===== src/rtl/clk_gate_pkg.sv =====
// Shared definitions for the clock-gate enable controller: state encoding and counter width default.
// Latency: n/a (types and constants only).
// Backpressure: n/a.
package clk_gate_pkg;

  // State encoding is fixed so that E/ACK decode and debug probes stay stable across revisions.
  localparam logic [1:0] ST_OFF  = 2'd0;
  localparam logic [1:0] ST_WAKE = 2'd1;
  localparam logic [1:0] ST_ON   = 2'd2;
  localparam logic [1:0] ST_IDLE = 2'd3;

  // Default width of the shared wake/idle down-counter.
  localparam int CNT_W_DEF = 4;

  typedef enum logic [1:0] {
    S_OFF  = ST_OFF,
    S_WAKE = ST_WAKE,
    S_ON   = ST_ON,
    S_IDLE = ST_IDLE
  } state_t;

  // Gate enable is high in every state except OFF.
  function automatic logic gate_en(input state_t s);
    return (s != S_OFF);
  endfunction

  // The gated clock is declared stable once the wake-up delay has elapsed.
  function automatic logic gate_ack(input state_t s);
    return (s == S_ON) || (s == S_IDLE);
  endfunction

endpackage


===== src/rtl/clk_gate_sat_cnt.sv =====
// Saturating up-counter with synchronous clear; used for the gated-cycle statistic.
// Latency: count visible one edge after the increment/clear is sampled.
// Backpressure: none; holds at all-ones instead of wrapping.
module clk_gate_sat_cnt #(
  parameter int W = 16
) (
  input  logic         clk,
  input  logic         rst_n,
  input  logic         clr,
  input  logic         inc,
  output logic [W-1:0] cnt
);

  // Clear wins over increment; increment stops at all-ones so the value never wraps to a misleading small number.
  always_ff @(posedge clk or negedge rst_n) begin
    if (!rst_n) begin
      cnt <= '0;
    end else if (clr) begin
      cnt <= '0;
    end else if (inc && (cnt != '1)) begin
      cnt <= cnt + W'(1);
    end
  end

endmodule


===== src/rtl/clk_gate_ctrl.sv =====
// Activity-based E/SE generator for one gated clock domain (optional stats under CLK_GATE_CTRL_STATS_EN).
// Latency: E one edge after activity from OFF, ACK WAKE_CYC edges later; E drops IDLE_CYC+1 edges after last activity.
// Backpressure: none; REQ/BUSY/FORCE are level activity hints, ACK tells the requester the clock is stable.
module clk_gate_ctrl
  import clk_gate_pkg::*;
#(
  parameter int WAKE_CYC = 4,
  parameter int IDLE_CYC = 8,
  parameter int CNT_W    = CNT_W_DEF
`ifdef CLK_GATE_CTRL_STATS_EN
  ,
  parameter int STAT_W   = 16
`endif
) (
  input  logic              CLK,
  input  logic              RST_N,
  input  logic              REQ,
  input  logic              BUSY,
  input  logic              FORCE,
  input  logic              SCAN_EN,
  output logic              E,
  output logic              SE,
  output logic              ACK
`ifdef CLK_GATE_CTRL_STATS_EN
  ,
  input  logic              STAT_CLR,
  output logic [STAT_W-1:0] GATED_CNT
`endif
);

  // Reload values for the shared down-counter; a counter value of 0 marks the final cycle of each phase.
  localparam logic [CNT_W-1:0] WAKE_LD = CNT_W'(WAKE_CYC - 1);
  localparam logic [CNT_W-1:0] IDLE_LD = CNT_W'(IDLE_CYC - 1);

  state_t           state;
  state_t           state_nxt;
  logic [CNT_W-1:0] cnt;
  logic [CNT_W-1:0] cnt_nxt;
  logic             act;

  // Any of the three sources counts as activity; FORCE simply holds activity high.
  assign act = REQ | BUSY | FORCE;

  // Scan enable bypasses the controller entirely; the gate cell ORs it into its own enable.
  assign SE = SCAN_EN;

  // Next-state and counter update; WAKE deliberately ignores act so a started wake-up always completes.
  always_comb begin
    state_nxt = state;
    cnt_nxt   = cnt;
    case (state)
      S_OFF: begin
        if (act) begin
          state_nxt = S_WAKE;
          cnt_nxt   = WAKE_LD;
        end
      end
      S_WAKE: begin
        if (cnt == '0) begin
          state_nxt = S_ON;
        end else begin
          cnt_nxt = cnt - CNT_W'(1);
        end
      end
      S_ON: begin
        if (!act) begin
          state_nxt = S_IDLE;
          cnt_nxt   = IDLE_LD;
        end
      end
      S_IDLE: begin
        // Activity on the terminal-count edge still wins: back to ON rather than OFF.
        if (act) begin
          state_nxt = S_ON;
        end else if (cnt == '0) begin
          state_nxt = S_OFF;
        end else begin
          cnt_nxt = cnt - CNT_W'(1);
        end
      end
      default: begin
        state_nxt = S_OFF;
        cnt_nxt   = '0;
      end
    endcase
  end

  // State, counter and outputs registered together; E/ACK decode the next state so they align with it.
  always_ff @(posedge CLK or negedge RST_N) begin
    if (!RST_N) begin
      state <= S_OFF;
      cnt   <= '0;
      E     <= 1'b0;
      ACK   <= 1'b0;
    end else begin
      state <= state_nxt;
      cnt   <= cnt_nxt;
      E     <= gate_en(state_nxt);
      ACK   <= gate_ack(state_nxt);
    end
  end

`ifdef CLK_GATE_CTRL_STATS_EN
  // Count every edge spent with the domain gated off.
  clk_gate_sat_cnt #(
    .W(STAT_W)
  ) u_gated_cnt (
    .clk  (CLK),
    .rst_n(RST_N),
    .clr  (STAT_CLR),
    .inc  (state == S_OFF),
    .cnt  (GATED_CNT)
  );
`else
  // Statistics build option off: no counter, no extra ports, FSM unchanged.
`endif

endmodule


===== config.mk =====
export PLATFORM = ihp-sg13g2
export DESIGN_NAME = clk_gate_ctrl
export DESIGN_NICKNAME = d
export VERILOG_FILES = /design/src/rtl/clk_gate_pkg.sv /design/src/rtl/clk_gate_sat_cnt.sv /design/src/rtl/clk_gate_ctrl.sv
export SDC_FILE = /design/constraint.sdc
export NUM_CORES = 1
export LEC_CHECK = 0
export BUFFER_PORTS_ARGS = -buffer_cell sg13g2_buf_2
export CAP_MARGIN = 20
export CORE_AREA = 18 18 81 84
export CTS_BUF_LIST = sg13g2_buf_16
export CTS_CLUSTER_SIZE = 4
export DETAILED_ROUTE_END_ITERATION = 6
export DIE_AREA = 0 0 99 102
export PLACE_DENSITY = 0.3
export SLEW_MARGIN = 40
export SYNTH_ARGS = -nofsm -noshare
export SYNTH_HDL_FRONTEND = slang
export SYNTH_HIERARCHICAL = 1
export SYNTH_SLANG_ARGS = --single-unit
export TNS_END_PERCENT = 30

===== constraint.sdc =====
create_clock -name CLK -period 1 [get_ports CLK]
set_input_delay 0.05 -clock CLK [delete_from_list [all_inputs] [get_ports CLK]]
set_output_delay 0.05 -clock CLK [all_outputs]
set_load 0.005 [all_outputs]

==> results of run 1 <==
## cells by family (layout without fill, tap and decap cells)
family / after synthesis / count (layout) / synth area share [%]
compound gates: 14 / 14 / 19.45
simple gates: 12 / 12 / 18.63
flops: 7 / 7 / 51.78
mux: 2 / 2 / 5.754
buf+inv: 5 / 15 / 4.384
## worst register-to-register path, stage by stage (launching register included)
cell and delay [ns]:
dfrbpq_1 0.23, nor3_2 0.13, nand3_1 0.20, o21ai_1 0.13
nand2_1 0.07
## cell usage after synthesis
master	instances
nor2_1	1
a21oi_1	3
nor3_2	2
nand2b_1	2
a22oi_1	1
nand2_1	3
or3_1	1
inv_1	4
nand3_1	1
nand2_2	1
or2_2	1
mux2_2	1
dfrbpq_1	7
buf_1	1
o21ai_1	10
mux2_1	1
## worst paths after layout
check                           startpoint     end  slack [ns]  cells past startpoint
worst max-delay path                cnt[0]       E        0.12                      4
worst min-delay path               SCAN_EN      SE        0.10                      0
worst max register to register      cnt[0]       E        0.12                      4
worst min register to register      cnt[3]  cnt[3]        0.30                      2
max in group asynchronous            RST_N  cnt[1]        0.79                      1
min in group asynchronous            RST_N  cnt[3]        0.18                      1
## layout by cell type (no fill, tap or decap)
| cell type | count |
|---|---|
| o21ai_1 | 10 |
| dfrbpq_1 | 7 |
| buf_2 | 6 |
| inv_1 | 5 |
| nand2_1 | 3 |
| a21oi_1 | 3 |
| buf_16 | 3 |
| nor3_2 | 2 |
| nand2b_1 | 2 |
| nand3_1 | 1 |
| or2_2 | 1 |
| mux2_2 | 1 |
| nand2_2 | 1 |
| mux2_1 | 1 |
| or3_1 | 1 |
| nor2_1 | 1 |
| a22oi_1 | 1 |
| buf_1 | 1 |
## power groups by stage
stage	logic (mW)	clock network, mW	registers, mW
4_1_cts	0.115	0.562	0.521
3_5_place_dp	0.115	0	0.523
2_1_floorplan	0.0873	0	0.508
6_report	0.116	0.553	0.521
3_3_place_gp	0.125	0	0.528
5_1_grt	0.129	0.574	0.533
## cell type report
type,count,share of cell area (%)
multi-input cells,28,33.83
inverters,4,2.537
clock buffers,3,15.86
clock inverters,1,0.6342
flip-flops and latches,7,39.96
repair buffers,7,7.188
## sequential cells by signal, indices dropped and copies added, names as in the netlist
signal	flops
state	2
E	1
cnt	4
## per-layer routing
layer   global-route usage (%)  wire (um)  up-vias
Metal5                       0          0        -
Metal4                       0          0        0
Metal2                   4.560        647      144
Metal1                       -          -      163
Metal3                   2.787        479        0
## per-stage QoR
| stage | power (mW) | std cells | worst slack, ns |
|---|---|---|---|
| floorplan | 0.5957 | 40 | 0.1990 |
| global placement | 0.6530 | 46 | 0.1383 |
| detailed placement | 0.6381 | 46 | 0.1218 |
| CTS | 1.198 | 50 | 0.1140 |
| global route | 1.235 | 50 | 0.02223 |
| finish | 1.190 | 50 | 0.1211 |
==> flow_summary.html, run 1 <==
<table>
<tr><th>Metric</th><th>Value</th></tr>
<tr><th colspan="2">Outcome</th></tr>
<tr><td>Run status</td><td>complete, no violations</td></tr>
<tr><th colspan="2">Drt</th></tr>
<tr><td>Post-route ant nets</td><td>0</td></tr>
<tr><td>Routed Wire Length</td><td>about 1.1 mm</td></tr>
<tr><td>Iteration-0 DRC Markers</td><td>16</td></tr>
<tr><td>First drt pass iteration count</td><td>3</td></tr>
<tr><td>DRC viols</td><td>0</td></tr>
<tr><td>Routed vias</td><td>slightly above 300</td></tr>
<tr><td>Per-cell via count in the routed design</td><td>about 6</td></tr>
<tr><td>Routed wire per std cell</td><td>roughly 23 um</td></tr>
<tr><th colspan="2">Timing</th></tr>
<tr><td>Transition time at the pin with the least slew margin</td><td>around 0.19 ns</td></tr>
<tr><td>Number of pins with negative max-slew slack in the final report</td><td>0</td></tr>
<tr><td>Worst Clk Skew</td><td>between 0.001 and 0.0015 ns</td></tr>
<tr><td>Setup repair after global routing missed its margin</td><td>no</td></tr>
<tr><td>Fin crit share</td><td>roughly 88%</td></tr>
<tr><td>Number of max-fanout violations in the final report</td><td>0</td></tr>
<tr><td>Achievable frequency</td><td>between 1000 and 1500 MHz</td></tr>
<tr><td>Hold Vio Cnt, Final</td><td>0</td></tr>
<tr><td>Relative slew slack</td><td>92.28%</td></tr>
<tr><td>Count of final setup violators</td><td>0</td></tr>
<tr><td>Setup Total Neg Slack</td><td>0 ns</td></tr>
<tr><td>Minimum clock period</td><td>slightly below 0.9 ns</td></tr>
<tr><td>Hold slack</td><td>~0.1 ns</td></tr>
<tr><th colspan="2">Synthesis</th></tr>
<tr><td>Top cells by area in the synthesized netlist</td><td>dfrbpq_1, o21ai_1, nor3_2</td></tr>
<tr><td>Cell accounting for the most synthesized area</td><td>dfrbpq_1</td></tr>
<tr><td>Cells after Synth</td><td>40</td></tr>
<tr><td>Post-Synthesis Cell Area</td><td>roughly 660 um^2</td></tr>
<tr><td>Syn_area_per_cell</td><td>about 17 um^2</td></tr>
<tr><td>Flip-flop and latch count after synthesis</td><td>7</td></tr>
<tr><td>Synth warnings</td><td>3</td></tr>
<tr><td>Fraction of the yosys area taken by sequential cells</td><td>about half</td></tr>
<tr><td>Share of the synthesized area in the top cell type</td><td>51.78%</td></tr>
<tr><td>Count of cell types in the netlist</td><td>16</td></tr>
<tr><td>Number of nets in the synthesized netlist</td><td>46</td></tr>
<tr><th colspan="2">Die</th></tr>
<tr><td>Floorplan die width</td><td>99 um</td></tr>
<tr><td>Tap cells</td><td>0</td></tr>
<tr><td>Standard-cell row count</td><td>17</td></tr>
<tr><td>Die span in y</td><td>between 100 and 150 um</td></tr>
<tr><td>Die area</td><td>0.01010 mm^2</td></tr>
<tr><td>Initial standard-cell utilization of the core</td><td>16.52%</td></tr>
<tr><td>CORE AREA</td><td>~0.0040 mm^2</td></tr>
<tr><td>Top-level I/O count</td><td>9</td></tr>
<tr><th colspan="2">Clocking</th></tr>
<tr><td>H-tree depth</td><td>1</td></tr>
<tr><td>Latest clock arrival within the worst-skew pair</td><td>about 0.12 ns</td></tr>
<tr><td>Sink count of the clock tree</td><td>7</td></tr>
<tr><td>Cts-stage hold buffer count</td><td>0</td></tr>
<tr><td>TritonCTS buffer count</td><td>3</td></tr>
<tr><td>Clk Tree Root Cell</td><td>buf_16</td></tr>
<tr><td>Clock-pin slew of the registers on the worst-case setup and hold paths</td><td>~0.02 ns</td></tr>
<tr><td>TritonCTS clock tree</td><td>built</td></tr>
<tr><td>Resize count post-CTS</td><td>0</td></tr>
<tr><td>Worst-case clock buffer depth</td><td>2</td></tr>
<tr><td>Post-CTS Setup Inserts</td><td>0</td></tr>
<tr><th colspan="2">Critical path</th></tr>
<tr><td>Category of the worst setup path capture point</td><td>register</td></tr>
<tr><td>Required time of the critical path</td><td>1.00 ns</td></tr>
<tr><td>Kind of start point of the critical path</td><td>register</td></tr>
<tr><td>Cell family contributing the most delay on the critical path</td><td>simple AND/OR/NAND/NOR gates</td></tr>
<tr><td>Buffers &amp; Inverters on Critical Path</td><td>0</td></tr>
<tr><td>Worst setup path category</td><td>register to register</td></tr>
<tr><td>Cells along the critical path</td><td>nor3_2 &gt; nand3_1 &gt; o21ai_1 &gt; nand2_1</td></tr>
<tr><td>Critical Path AT</td><td>around 0.87 ns</td></tr>
<tr><td>Biggest cell delay along the critical path</td><td>0.23 ns</td></tr>
<tr><td>Slowest cell on the critical path</td><td>dfrbpq_1</td></tr>
<tr><td>Critical path peak fanout</td><td>7</td></tr>
<tr><th colspan="2">Layout</th></tr>
<tr><td>Area growth from synthesis to layout</td><td>29.59%</td></tr>
<tr><td>Antenna fix cells</td><td>0</td></tr>
<tr><td>Post-layout util</td><td>a little over a fifth</td></tr>
<tr><td>Post-Layout Inst Area</td><td>around 860 um^2</td></tr>
<tr><td>Number of fillers in the final layout</td><td>roughly 290</td></tr>
<tr><td>Footprint of the flip-flops and latches</td><td>between 300 and 400 um^2</td></tr>
<tr><td>Fin nets</td><td>between 50 and 60</td></tr>
<tr><td>Layout cell share with drive strength beyond 1</td><td>between 20 and 30%</td></tr>
<tr><td>Area occupied by multi-input gates</td><td>290.3 um^2</td></tr>
<tr><th colspan="2">Pwr</th></tr>
<tr><td>Relative contribution of sequential cells to total power</td><td>between 40 and 50%</td></tr>
<tr><td>Share of total power in the clock network</td><td>46.5%</td></tr>
<tr><td>Switching power</td><td>around 0.24 mW</td></tr>
<tr><td>P_leak</td><td>~200 nW</td></tr>
<tr><td>Power per cell area</td><td>about 1400 mW/mm^2</td></tr>
<tr><td>Peak supply drop</td><td>between 2000 and 3000 uV</td></tr>
<tr><td>Power share of the combinational group</td><td>9.7%</td></tr>
<tr><td>Switching power as a share of total power</td><td>roughly 20%</td></tr>
<tr><td>Cell internal pwr</td><td>0.9516 mW</td></tr>
<tr><th colspan="2">Global route</th></tr>
<tr><td>Vias in the first global route</td><td>310</td></tr>
<tr><td>Largest net degree at the start of global routing</td><td>8</td></tr>
<tr><td>Combined global-route utilization of all metal layers</td><td>roughly 1.8%</td></tr>
<tr><td>Total global routing overflow</td><td>0</td></tr>
<tr><td>First-pass GRT wire length</td><td>1.864 mm</td></tr>
<tr><td>Number of antenna violations at the first check in global routing</td><td>0</td></tr>
<tr><th colspan="2">Place</th></tr>
<tr><td>Quantity of I/O buffers inserted on ports</td><td>6</td></tr>
<tr><td>Final weighted congestion in routability-driven placement</td><td>0.4832</td></tr>
<tr><td>Post-Place Cell Area</td><td>~720 um^2</td></tr>
<tr><td>Detailed placement HPWL</td><td>between 800 and 900 um</td></tr>
<tr><th colspan="2">Job</th></tr>
<tr><td>Max-cap check violation count</td><td>0</td></tr>
<tr><th colspan="2">Min path</th></tr>
<tr><td>Hold/Removal Path Class</td><td>primary input to primary output</td></tr>
</table>
(Power assumes the default switching activity.)
==> run 2: changes to the inputs <==
ABC_AREA = 1   (was default)
PLACE_DENSITY = 0.31   (was 0.3)
==> run 2 against run 1 <==
  * Hold slack stayed put
  * Final cell count increased by 22%
  * Core utilization is 0.68 points higher
  * First-iteration DRC count is 120% higher
==> flow_summary.html, run 2 <==
<table>
<tr><th>Metric</th><th>Value</th></tr>
<tr><th colspan="2">Synthesis</th></tr>
<tr><td>Mux cell area share after synthesis</td><td>0% (was 5.754%)</td></tr>
<tr><td>Most frequent cells after synthesis</td><td>nand2_1, dfrbpq_1, inv_1, nor2_1 (was o21ai_1, dfrbpq_1, inv_1)</td></tr>
<tr><td>XOR/XNOR Fraction of Synth Area</td><td>0% (unchanged)</td></tr>
<tr><td>Fraction of the mapped netlist area in compound gates</td><td>3.906% (was 19.45%)</td></tr>
<tr><td>Post-synthesis share of cell area spent on and, or, nand and nor gates</td><td>39.84% (was 18.63%)</td></tr>
<tr><td>Post-Synthesis Cell Area</td><td>696.7 um^2 (was 662.3 um^2)</td></tr>
<tr><td>Number of nets in the synthesized netlist</td><td>58 (was 46)</td></tr>
<tr><td>Fraction of the yosys area taken by sequential cells</td><td>49.22% (was 51.78%)</td></tr>
<tr><td>Cell accounting for the most synthesized area</td><td>dfrbpq_1 (unchanged)</td></tr>
<tr><td>Top cells by area in the synthesized netlist</td><td>dfrbpq_1, nand2_1, nor2_1 (was dfrbpq_1, o21ai_1, nor3_2)</td></tr>
<tr><td>Main combinational cell family by area after synthesis</td><td>simple AND/OR/NAND/NOR gates (was compound AO/OA/AOI/OAI gates)</td></tr>
<tr><td>Syn_area_per_cell</td><td>13.40 um^2 (was 16.56 um^2)</td></tr>
<tr><td>Flip-flop and latch count after synthesis</td><td>7 (unchanged)</td></tr>
<tr><td>Share of the synthesized area in the top cell type</td><td>49.22% (was 51.78%)</td></tr>
<tr><td>Predominant post-synthesis flop cell</td><td>dfrbpq_1 (unchanged)</td></tr>
<tr><td>Synth warnings</td><td>3 (unchanged)</td></tr>
<tr><td>Count of cell types in the netlist</td><td>15 (was 16)</td></tr>
<tr><td>Cell with the most instances after synthesis</td><td>nand2_1 (was o21ai_1)</td></tr>
<tr><td>Cells after Synth</td><td>52 (was 40)</td></tr>
<tr><th colspan="2">Layout</th></tr>
<tr><td>Most common cell after layout, fill and taps aside</td><td>nand2_1 (was o21ai_1)</td></tr>
<tr><td>Largest register by flop count</td><td>cnt (unchanged)</td></tr>
<tr><td>Most frequent cells in the layout</td><td>nand2_1, dfrbpq_1, inv_1, buf_2, nor2_1 (was o21ai_1, dfrbpq_1, buf_2)</td></tr>
<tr><td>Number of fillers in the final layout</td><td>285 (was 289)</td></tr>
<tr><td>Flip-flop count of the largest register after layout</td><td>4 (unchanged)</td></tr>
<tr><td>Final cell count without fillers</td><td>61 (was 50)</td></tr>
<tr><td>Antenna fix cells</td><td>0 (unchanged)</td></tr>
<tr><td>Area growth from synthesis to layout</td><td>27.08% (was 29.59%)</td></tr>
<tr><td>Fin nets</td><td>68 (was 57)</td></tr>
<tr><td>Layout cell share with drive strength beyond 1</td><td>24.59% (was 28.00%)</td></tr>
<tr><td>Largest registers ranked by flip-flop count</td><td>cnt x4, state x2, E x1 (unchanged)</td></tr>
<tr><th colspan="2">Place</th></tr>
<tr><td>Final weighted congestion in routability-driven placement</td><td>0.4514 (was 0.4832)</td></tr>
<tr><td>Detailed placement HPWL</td><td>905.2 um (was 876.4 um)</td></tr>
<tr><td>Quantity of I/O buffers inserted on ports</td><td>6 (unchanged)</td></tr>
<tr><td>Instance count after placement with tap cells included</td><td>57 (was 46)</td></tr>
<tr><th colspan="2">Drt</th></tr>
<tr><td>Post-route ant nets</td><td>0 (unchanged)</td></tr>
<tr><td>Per-cell via count in the routed design</td><td>5.131 (was 6.140)</td></tr>
<tr><td>Wire length the detailed router placed on Metal2</td><td>585 um (was 647 um)</td></tr>
<tr><td>Routed wire per std cell</td><td>17.89 um (was 22.54 um)</td></tr>
<tr><td>Total Metal3 wirelength after detailed routing</td><td>492 um (was 479 um)</td></tr>
<tr><td>First drt pass iteration count</td><td>4 (was 3)</td></tr>
<tr><td>Metal4 wire length</td><td>14 um (was 0 um)</td></tr>
<tr><td>DRC viols</td><td>0 (unchanged)</td></tr>
<tr><td>Iteration-0 DRC Markers</td><td>35 (was 16)</td></tr>
<tr><td>Routed Wire Length</td><td>1.091 mm (was 1.127 mm)</td></tr>
<tr><td>Routed vias</td><td>313 (was 307)</td></tr>
<tr><th colspan="2">Timing</th></tr>
<tr><td>Number of max-fanout violations in the final report</td><td>0 (unchanged)</td></tr>
<tr><td>Worst Clk Skew</td><td>0.001096 ns (was 0.001409 ns)</td></tr>
<tr><td>Setup Total Neg Slack</td><td>0 ns (unchanged)</td></tr>
<tr><td>Achievable frequency</td><td>1218 MHz (was 1138 MHz)</td></tr>
<tr><td>Relative slew slack</td><td>95.67% (was 92.28%)</td></tr>
<tr><td>Minimum clock period</td><td>0.8211 ns (was 0.8789 ns)</td></tr>
<tr><td>Hold Vio Cnt, Final</td><td>0 (unchanged)</td></tr>
<tr><td>Transition time at the pin with the least slew margin</td><td>0.1085 ns (was 0.1935 ns)</td></tr>
<tr><td>Setup repair after global routing missed its margin</td><td>no (unchanged)</td></tr>
<tr><td>Count of final setup violators</td><td>0 (unchanged)</td></tr>
<tr><td>Fin crit share</td><td>82.11% (was 87.89%)</td></tr>
<tr><td>Number of pins with negative max-slew slack in the final report</td><td>0 (unchanged)</td></tr>
<tr><th colspan="2">Global route</th></tr>
<tr><td>Layer with the highest usage after global routing</td><td>Metal2 (unchanged)</td></tr>
<tr><td>Vias in the first global route</td><td>323 (was 310)</td></tr>
<tr><td>Combined global-route utilization of all metal layers</td><td>1.825% (was 1.794%)</td></tr>
<tr><td>Largest net degree at the start of global routing</td><td>8 (unchanged)</td></tr>
<tr><td>GRT Metal2 Usage</td><td>4.090% (was 4.560%)</td></tr>
<tr><td>First-pass GRT wire length</td><td>1.872 mm (was 1.864 mm)</td></tr>
<tr><td>Number of antenna violations at the first check in global routing</td><td>0 (unchanged)</td></tr>
<tr><td>Fraction of Metal4 tracks used by global routing</td><td>0% (unchanged)</td></tr>
<tr><td>Metal3 Use GR</td><td>3.270% (was 2.787%)</td></tr>
<tr><td>Total global routing overflow</td><td>0 (unchanged)</td></tr>
<tr><th colspan="2">Clocking</th></tr>
<tr><td>TritonCTS clock tree</td><td>built (unchanged)</td></tr>
<tr><td>Sink count of the clock tree</td><td>7 (unchanged)</td></tr>
<tr><td>Latest clock arrival within the worst-skew pair</td><td>0.12 ns (about the same)</td></tr>
<tr><td>Resize count post-CTS</td><td>0 (unchanged)</td></tr>
<tr><td>Post-CTS Setup Inserts</td><td>0 (unchanged)</td></tr>
<tr><td>Clock-pin slew of the registers on the worst-case setup and hold paths</td><td>0.02 ns (about the same)</td></tr>
<tr><td>Cts-stage hold buffer count</td><td>0 (unchanged)</td></tr>
<tr><td>Worst-case clock buffer depth</td><td>2 (unchanged)</td></tr>
<tr><td>TritonCTS buffer count</td><td>3 (unchanged)</td></tr>
<tr><td>Clk Tree Root Cell</td><td>buf_16 (unchanged)</td></tr>
<tr><td>H-tree depth</td><td>1 (unchanged)</td></tr>
<tr><th colspan="2">Critical path</th></tr>
<tr><td>Most frequent cell on the critical path</td><td>nand2_1</td></tr>
<tr><td>Worst setup path category</td><td>register to register (unchanged)</td></tr>
<tr><td>Biggest cell delay along the critical path</td><td>0.19 ns (was 0.23 ns)</td></tr>
<tr><td>Kind of start point of the critical path</td><td>register (unchanged)</td></tr>
<tr><td>Buffers &amp; Inverters on Critical Path</td><td>1 (was 0)</td></tr>
<tr><td>Critical Path AT</td><td>0.82 ns (was 0.87 ns)</td></tr>
<tr><td>Cell family contributing the most delay on the critical path</td><td>simple AND/OR/NAND/NOR gates (unchanged)</td></tr>
<tr><td>Category of the worst setup path capture point</td><td>register (unchanged)</td></tr>
<tr><td>Slowest cell on the critical path</td><td>dfrbpq_1 (unchanged)</td></tr>
<tr><td>Critical path peak fanout</td><td>4 (was 7)</td></tr>
<tr><td>Cells along the critical path</td><td>inv_1 &gt; nand2_1 &gt; nand2_1 &gt; nand2_1 &gt; nand2_1 &gt; nand2_1 &gt; nand2_1 (was nor3_2 &gt; nand3_1 &gt; o21ai_1 &gt; nand2_1)</td></tr>
<tr><td>Required time of the critical path</td><td>1.00 ns (about the same)</td></tr>
<tr><th colspan="2">Pwr</th></tr>
<tr><td>Power per cell area</td><td>1552 mW/mm^2 (was 1386 mW/mm^2)</td></tr>
<tr><td>Peak supply drop</td><td>6673 uV (was 2781 uV)</td></tr>
<tr><td>P_leak</td><td>200.7 nW (was 201.2 nW)</td></tr>
<tr><th colspan="2">Die</th></tr>
<tr><td>Tap cells</td><td>0 (unchanged)</td></tr>
<tr><td>CORE AREA</td><td>0.004010 mm^2 (unchanged)</td></tr>
<tr><td>Floorplan die width</td><td>99 um (unchanged)</td></tr>
<tr><td>Top-level I/O count</td><td>9 (unchanged)</td></tr>
<tr><td>Initial standard-cell utilization of the core</td><td>17.38% (was 16.52%)</td></tr>
<tr><td>Standard-cell row count</td><td>17 (unchanged)</td></tr>
<tr><td>Die span in y</td><td>102 um (unchanged)</td></tr>
<tr><td>Die area</td><td>0.01010 mm^2 (unchanged)</td></tr>
<tr><th colspan="2">Job</th></tr>
<tr><td>Max-cap check violation count</td><td>0 (unchanged)</td></tr>
<tr><th colspan="2">Outcome</th></tr>
<tr><td>Run status</td><td>complete, no violations (unchanged)</td></tr>
<tr><th colspan="2">Min path</th></tr>
<tr><td>Hold/Removal Path Class</td><td>primary input to primary output (unchanged)</td></tr>
</table>
[run 2: cell count changes in the layout (fill, tap and decap cells not counted), sizes merged, moves of 2 or more]
cell,previous run,this run
inv,5,8
mux2,2,0
o21ai,10,1
nand2,4,21
nor2,1,6
nor2b,0,2
[run 2: metal layers]
layer   up-vias  share of wire, %
Metal1      181                 -
Metal2      130                54
Metal3        2                45
Metal5        -                 0
Metal4        0               1.3
[run 2: worst paths after layout]
kind                       cells after the start      from  slack [ns]  endpoint
min in group asynchronous                      1     RST_N        0.18    cnt[3]
min                                            0   SCAN_EN        0.10        SE
max                                            7  state[1]        0.18    cnt[1]
max reg2reg                                    7  state[1]        0.18    cnt[1]
max in group asynchronous                      1     RST_N        0.80  state[1]
min reg2reg                                    2    cnt[3]        0.27    cnt[3]
[run 2: cell type report]
class | count | area, um^2 | area share (%)
multi-input combinational | 37 | 304.8 | 34.43
clock buffer | 3 | 136.1 | 15.37
timing repair buffer | 6 | 54.43 | 6.148
inverter | 7 | 41.73 | 4.713
clock inverter | 1 | 5.443 | 0.6148
sequential | 7 | 342.9 | 38.73
[run 2: worst reg2reg max path, stage by stage (launching register included)]
cell and delay [ns]:
dfrbpq_1 0.19, inv_1 0.07, nand2_1 0.10, nand2_1 0.06, nand2_1 0.10, nand2_1 0.09
nand2_1 0.06, nand2_1 0.04
[run 2: logic make-up after synthesis]
logic type	count (synthesis)
and+or+nand+nor	34
AOI/OAI and AO/OA	3
DFF	7
buffers and inverters	8
[run 2: through the flow]
| step | hold slack [ns] | utilization (%) | power, mW | setup slack (ns) | area (um^2) |
|---|---|---|---|---|---|
| floorplan | 0.1470 | - | 0.7563 | 0.2872 | 696.7 |
| global placement | 0.1000 | 18.55 | 0.8444 | 0.1440 | 743.9 |
| detailed placement | 0.1000 | 18.55 | 0.8327 | 0.1626 | 743.9 |
| CTS | 0.1000 | 22.08 | 1.388 | 0.1582 | 885.4 |
| global route | 0.1000 | 22.08 | 1.453 | 0.04235 | 885.4 |
| finish | 0.1000 | 22.08 | 1.374 | 0.1789 | 885.4 |
[run 2: power by group]
| part | internal, mW | total (mW) | switching, mW |
|---|---|---|---|
| Combinational | 0.117 | 0.256 | 0.139 |
| Clock | 0.438 | 0.547 | 0.108 |
| Sequential | 0.521 | 0.572 | 0.0506 |
| Total | 1.08 | 1.37 | 0.298 |
==> run 3: changes to the inputs <==
ABC_AREA = 0   (was 1)
PLACE_DENSITY = 0.3   (was 0.31)
clock period = 0.8 ns   (was 1 ns; I/O delays follow)
==> run 3 against run 2 <==
  * Non-clock buffer count rose by 12
  * Clock power up 25%
  * Design area grew 7.4%
  * Largest cell class unchanged
==> flow_summary.html, run 3 (synthesis gave the netlist of run 1 again) <==
<table>
<tr><th>Metric</th><th>Value</th></tr>
<tr><th colspan="2">Clocking</th></tr>
<tr><td>Latest clock arrival within the worst-skew pair</td><td>0.12 ns (about the same)</td></tr>
<tr><td>Clk Tree Root Cell</td><td>buf_16 (unchanged)</td></tr>
<tr><td>TritonCTS buffer count</td><td>3 (unchanged)</td></tr>
<tr><td>Cts-stage hold buffer count</td><td>0 (unchanged)</td></tr>
<tr><td>TritonCTS clock tree</td><td>built (unchanged)</td></tr>
<tr><td>H-tree depth</td><td>1 (unchanged)</td></tr>
<tr><td>Worst-case clock buffer depth</td><td>2 (unchanged)</td></tr>
<tr><td>Clock-pin slew of the registers on the worst-case setup and hold paths</td><td>0.02 ns (about the same)</td></tr>
<tr><td>Post-CTS Setup Inserts</td><td>0 (unchanged)</td></tr>
<tr><td>Sink count of the clock tree</td><td>7 (unchanged)</td></tr>
<tr><th colspan="2">Layout</th></tr>
<tr><td>Flip-flop count of the largest register after layout</td><td>4 (unchanged)</td></tr>
<tr><td>Area growth from synthesis to layout</td><td>43.56% (was 27.08%)</td></tr>
<tr><td>Fin nets</td><td>68 (unchanged)</td></tr>
<tr><td>Post-Layout Inst Area</td><td>950.7 um^2 (was 885.4 um^2)</td></tr>
<tr><td>Antenna fix cells</td><td>0 (unchanged)</td></tr>
<tr><td>Most frequent cells in the layout</td><td>o21ai_1, buf_2, buf_1 (was nand2_1, dfrbpq_1, inv_1, buf_2, nor2_1)</td></tr>
<tr><td>Largest registers ranked by flip-flop count</td><td>cnt x4, state x2, E x1 (unchanged)</td></tr>
<tr><td>Largest register by flop count</td><td>cnt (unchanged)</td></tr>
<tr><td>Layout cell share with drive strength beyond 1</td><td>34.43% (was 24.59%)</td></tr>
<tr><th colspan="2">Die</th></tr>
<tr><td>Floorplan die width</td><td>99 um (unchanged)</td></tr>
<tr><td>Die area</td><td>0.01010 mm^2 (unchanged)</td></tr>
<tr><td>CORE AREA</td><td>0.004010 mm^2 (unchanged)</td></tr>
<tr><td>Initial standard-cell utilization of the core</td><td>16.52% (was 17.38%)</td></tr>
<tr><td>Top-level I/O count</td><td>9 (unchanged)</td></tr>
<tr><td>Die span in y</td><td>102 um (unchanged)</td></tr>
<tr><td>Tap cells</td><td>0 (unchanged)</td></tr>
<tr><td>Standard-cell row count</td><td>17 (unchanged)</td></tr>
<tr><th colspan="2">Drt</th></tr>
<tr><td>DRC viols</td><td>0 (unchanged)</td></tr>
<tr><td>Iteration-0 DRC Markers</td><td>16 (was 35)</td></tr>
<tr><td>Wire length the detailed router placed on Metal2</td><td>824 um (was 585 um)</td></tr>
<tr><td>Metal4 wire length</td><td>0 um (was 14 um)</td></tr>
<tr><td>First drt pass iteration count</td><td>3 (was 4)</td></tr>
<tr><td>Per-cell via count in the routed design</td><td>5.475 (was 5.131)</td></tr>
<tr><td>Total Metal3 wirelength after detailed routing</td><td>515 um (was 492 um)</td></tr>
<tr><td>Post-route ant nets</td><td>0 (unchanged)</td></tr>
<tr><td>Routed wire per std cell</td><td>21.97 um (was 17.89 um)</td></tr>
<tr><td>Routed vias</td><td>334 (was 313)</td></tr>
<tr><td>Routed Wire Length</td><td>1.340 mm (was 1.091 mm)</td></tr>
<tr><th colspan="2">Place</th></tr>
<tr><td>Quantity of I/O buffers inserted on ports</td><td>6 (unchanged)</td></tr>
<tr><td>Detailed placement HPWL</td><td>1.047 mm (was 905.2 um)</td></tr>
<tr><td>Post-Place Cell Area</td><td>798.3 um^2 (was 743.9 um^2)</td></tr>
<tr><td>Final weighted congestion in routability-driven placement</td><td>0.4889 (was 0.4514)</td></tr>
<tr><th colspan="2">Critical path</th></tr>
<tr><td>Kind of start point of the critical path</td><td>register (unchanged)</td></tr>
<tr><td>Worst setup path category</td><td>register to register (unchanged)</td></tr>
<tr><td>Critical path peak fanout</td><td>3 (was 4)</td></tr>
<tr><td>Critical Path AT</td><td>0.79 ns (was 0.82 ns)</td></tr>
<tr><td>Required time of the critical path</td><td>0.80 ns (was 1.00 ns)</td></tr>
<tr><td>Category of the worst setup path capture point</td><td>register (unchanged)</td></tr>
<tr><th colspan="2">Global route</th></tr>
<tr><td>Largest net degree at the start of global routing</td><td>8 (unchanged)</td></tr>
<tr><td>Total global routing overflow</td><td>0 (unchanged)</td></tr>
<tr><td>Vias in the first global route</td><td>363 (was 323)</td></tr>
<tr><td>First-pass GRT wire length</td><td>2.318 mm (was 1.872 mm)</td></tr>
<tr><td>Combined global-route utilization of all metal layers</td><td>2.201% (was 1.825%)</td></tr>
<tr><td>Number of antenna violations at the first check in global routing</td><td>0 (unchanged)</td></tr>
<tr><th colspan="2">Pwr</th></tr>
<tr><td>P_leak</td><td>194.6 nW (was 200.7 nW)</td></tr>
<tr><td>Peak supply drop</td><td>6031 uV (was 6673 uV)</td></tr>
<tr><td>Power per cell area</td><td>1633 mW/mm^2 (was 1552 mW/mm^2)</td></tr>
<tr><th colspan="2">Timing</th></tr>
<tr><td>Count of final setup violators</td><td>0 (unchanged)</td></tr>
<tr><td>Fin crit share</td><td>98.35% (was 82.11%)</td></tr>
<tr><td>Setup repair after global routing missed its margin</td><td>yes (was no)</td></tr>
<tr><td>Relative slew slack</td><td>94.82% (was 95.67%)</td></tr>
<tr><td>Setup Total Neg Slack</td><td>0 ns (unchanged)</td></tr>
<tr><td>Worst Clk Skew</td><td>0.0005470 ns (was 0.001096 ns)</td></tr>
<tr><td>Minimum clock period</td><td>0.7868 ns (was 0.8211 ns)</td></tr>
<tr><td>Transition time at the pin with the least slew margin</td><td>0.1298 ns (was 0.1085 ns)</td></tr>
<tr><td>Hold Vio Cnt, Final</td><td>0 (unchanged)</td></tr>
<tr><td>Number of pins with negative max-slew slack in the final report</td><td>0 (unchanged)</td></tr>
<tr><td>Achievable frequency</td><td>1271 MHz (was 1218 MHz)</td></tr>
<tr><td>Number of max-fanout violations in the final report</td><td>0 (unchanged)</td></tr>
<tr><th colspan="2">Outcome</th></tr>
<tr><td>Run status</td><td>complete, no violations (unchanged)</td></tr>
<tr><th colspan="2">Min path</th></tr>
<tr><td>Hold/Removal Path Class</td><td>primary input to primary output (unchanged)</td></tr>
<tr><th colspan="2">Job</th></tr>
<tr><td>Max-cap check violation count</td><td>0 (unchanged)</td></tr>
</table>
[run 3: cell types whose count changed in the layout (fill, tap and decap cells not counted), moves of 2 or more]
cell / before / now
buf_1: 0 / 8
buf_2: 6 / 10
dfrbpq_1: 7 / 4
dfrbpq_2: 0 / 3
inv_2: 2 / 0
nand2_1: 20 / 3
nor2_1: 5 / 1
o21ai_1: 1 / 10
[run 3: cell type report]
| class | count | area [um^2] |
|---|---|---|
| sequential | 7 | 348.4 |
| clock buffer | 3 | 136.1 |
| clock inverter | 1 | 5.443 |
| multi-input combinational | 28 | 290.3 |
| fill | 292 | 3059 |
| inverter | 4 | 21.77 |
| timing repair buffer | 18 | 148.8 |
[run 3: path summary, 6_finish.rpt]
kind	from	to	slack, ns	cells past startpoint
worst max-delay path	cnt[0]	state[1]	0.01	4
worst min-delay path	SCAN_EN	SE	0.08	0
worst max register to register	cnt[0]	state[1]	0.01	4
worst min register to register	cnt[3]	cnt[3]	0.28	2
max in group asynchronous	RST_N	cnt[1]	0.60	1
min in group asynchronous	RST_N	cnt[2]	0.18	1
[run 3: metal layers]
layer | GRT usage (%) | part of all wire [%]
Metal5 | 0 | 0
Metal4 | 0 | 0
Metal3 | 2.750 | 38
Metal2 | 6.441 | 61
[run 3: critical path, stage by stage (launching register included)]
cell,delay [ns]
dfrbpq_2,0.18
nor3_2,0.12
nand3_1,0.15
buf_1,0.11
mux2_1,0.12
[run 3: metrics by stage]
| step | total power [mW] | std cells | hold WS (ns) | worst slack, ns | utilization (%) |
|---|---|---|---|---|---|
| global route | 1.638 | 61 | 0.08004 | -0.06202 | 23.71 |
| floorplan | 0.7446 | 40 | 0.1335 | 0.0008574 | - |
| CTS | 1.553 | 61 | 0.08002 | 0.003283 | 23.53 |
| global placement | 0.8520 | 57 | 0.08002 | -0.007255 | 19.91 |
| finish | 1.553 | 61 | 0.08000 | 0.01324 | 23.71 |
| detailed placement | 0.8438 | 57 | 0.08002 | -0.002973 | 19.91 |
[run 3: repair_timing]
item,in CTS,in global routing
endpoints found under the setup margin,3,6
pin swaps,1,0
gates resized for setup,2,4
[run 3: power by group]
part,internal [mW],switching (mW)
registers,0.583,0.0347
logic,0.116,0.135
clock network,0.548,0.136
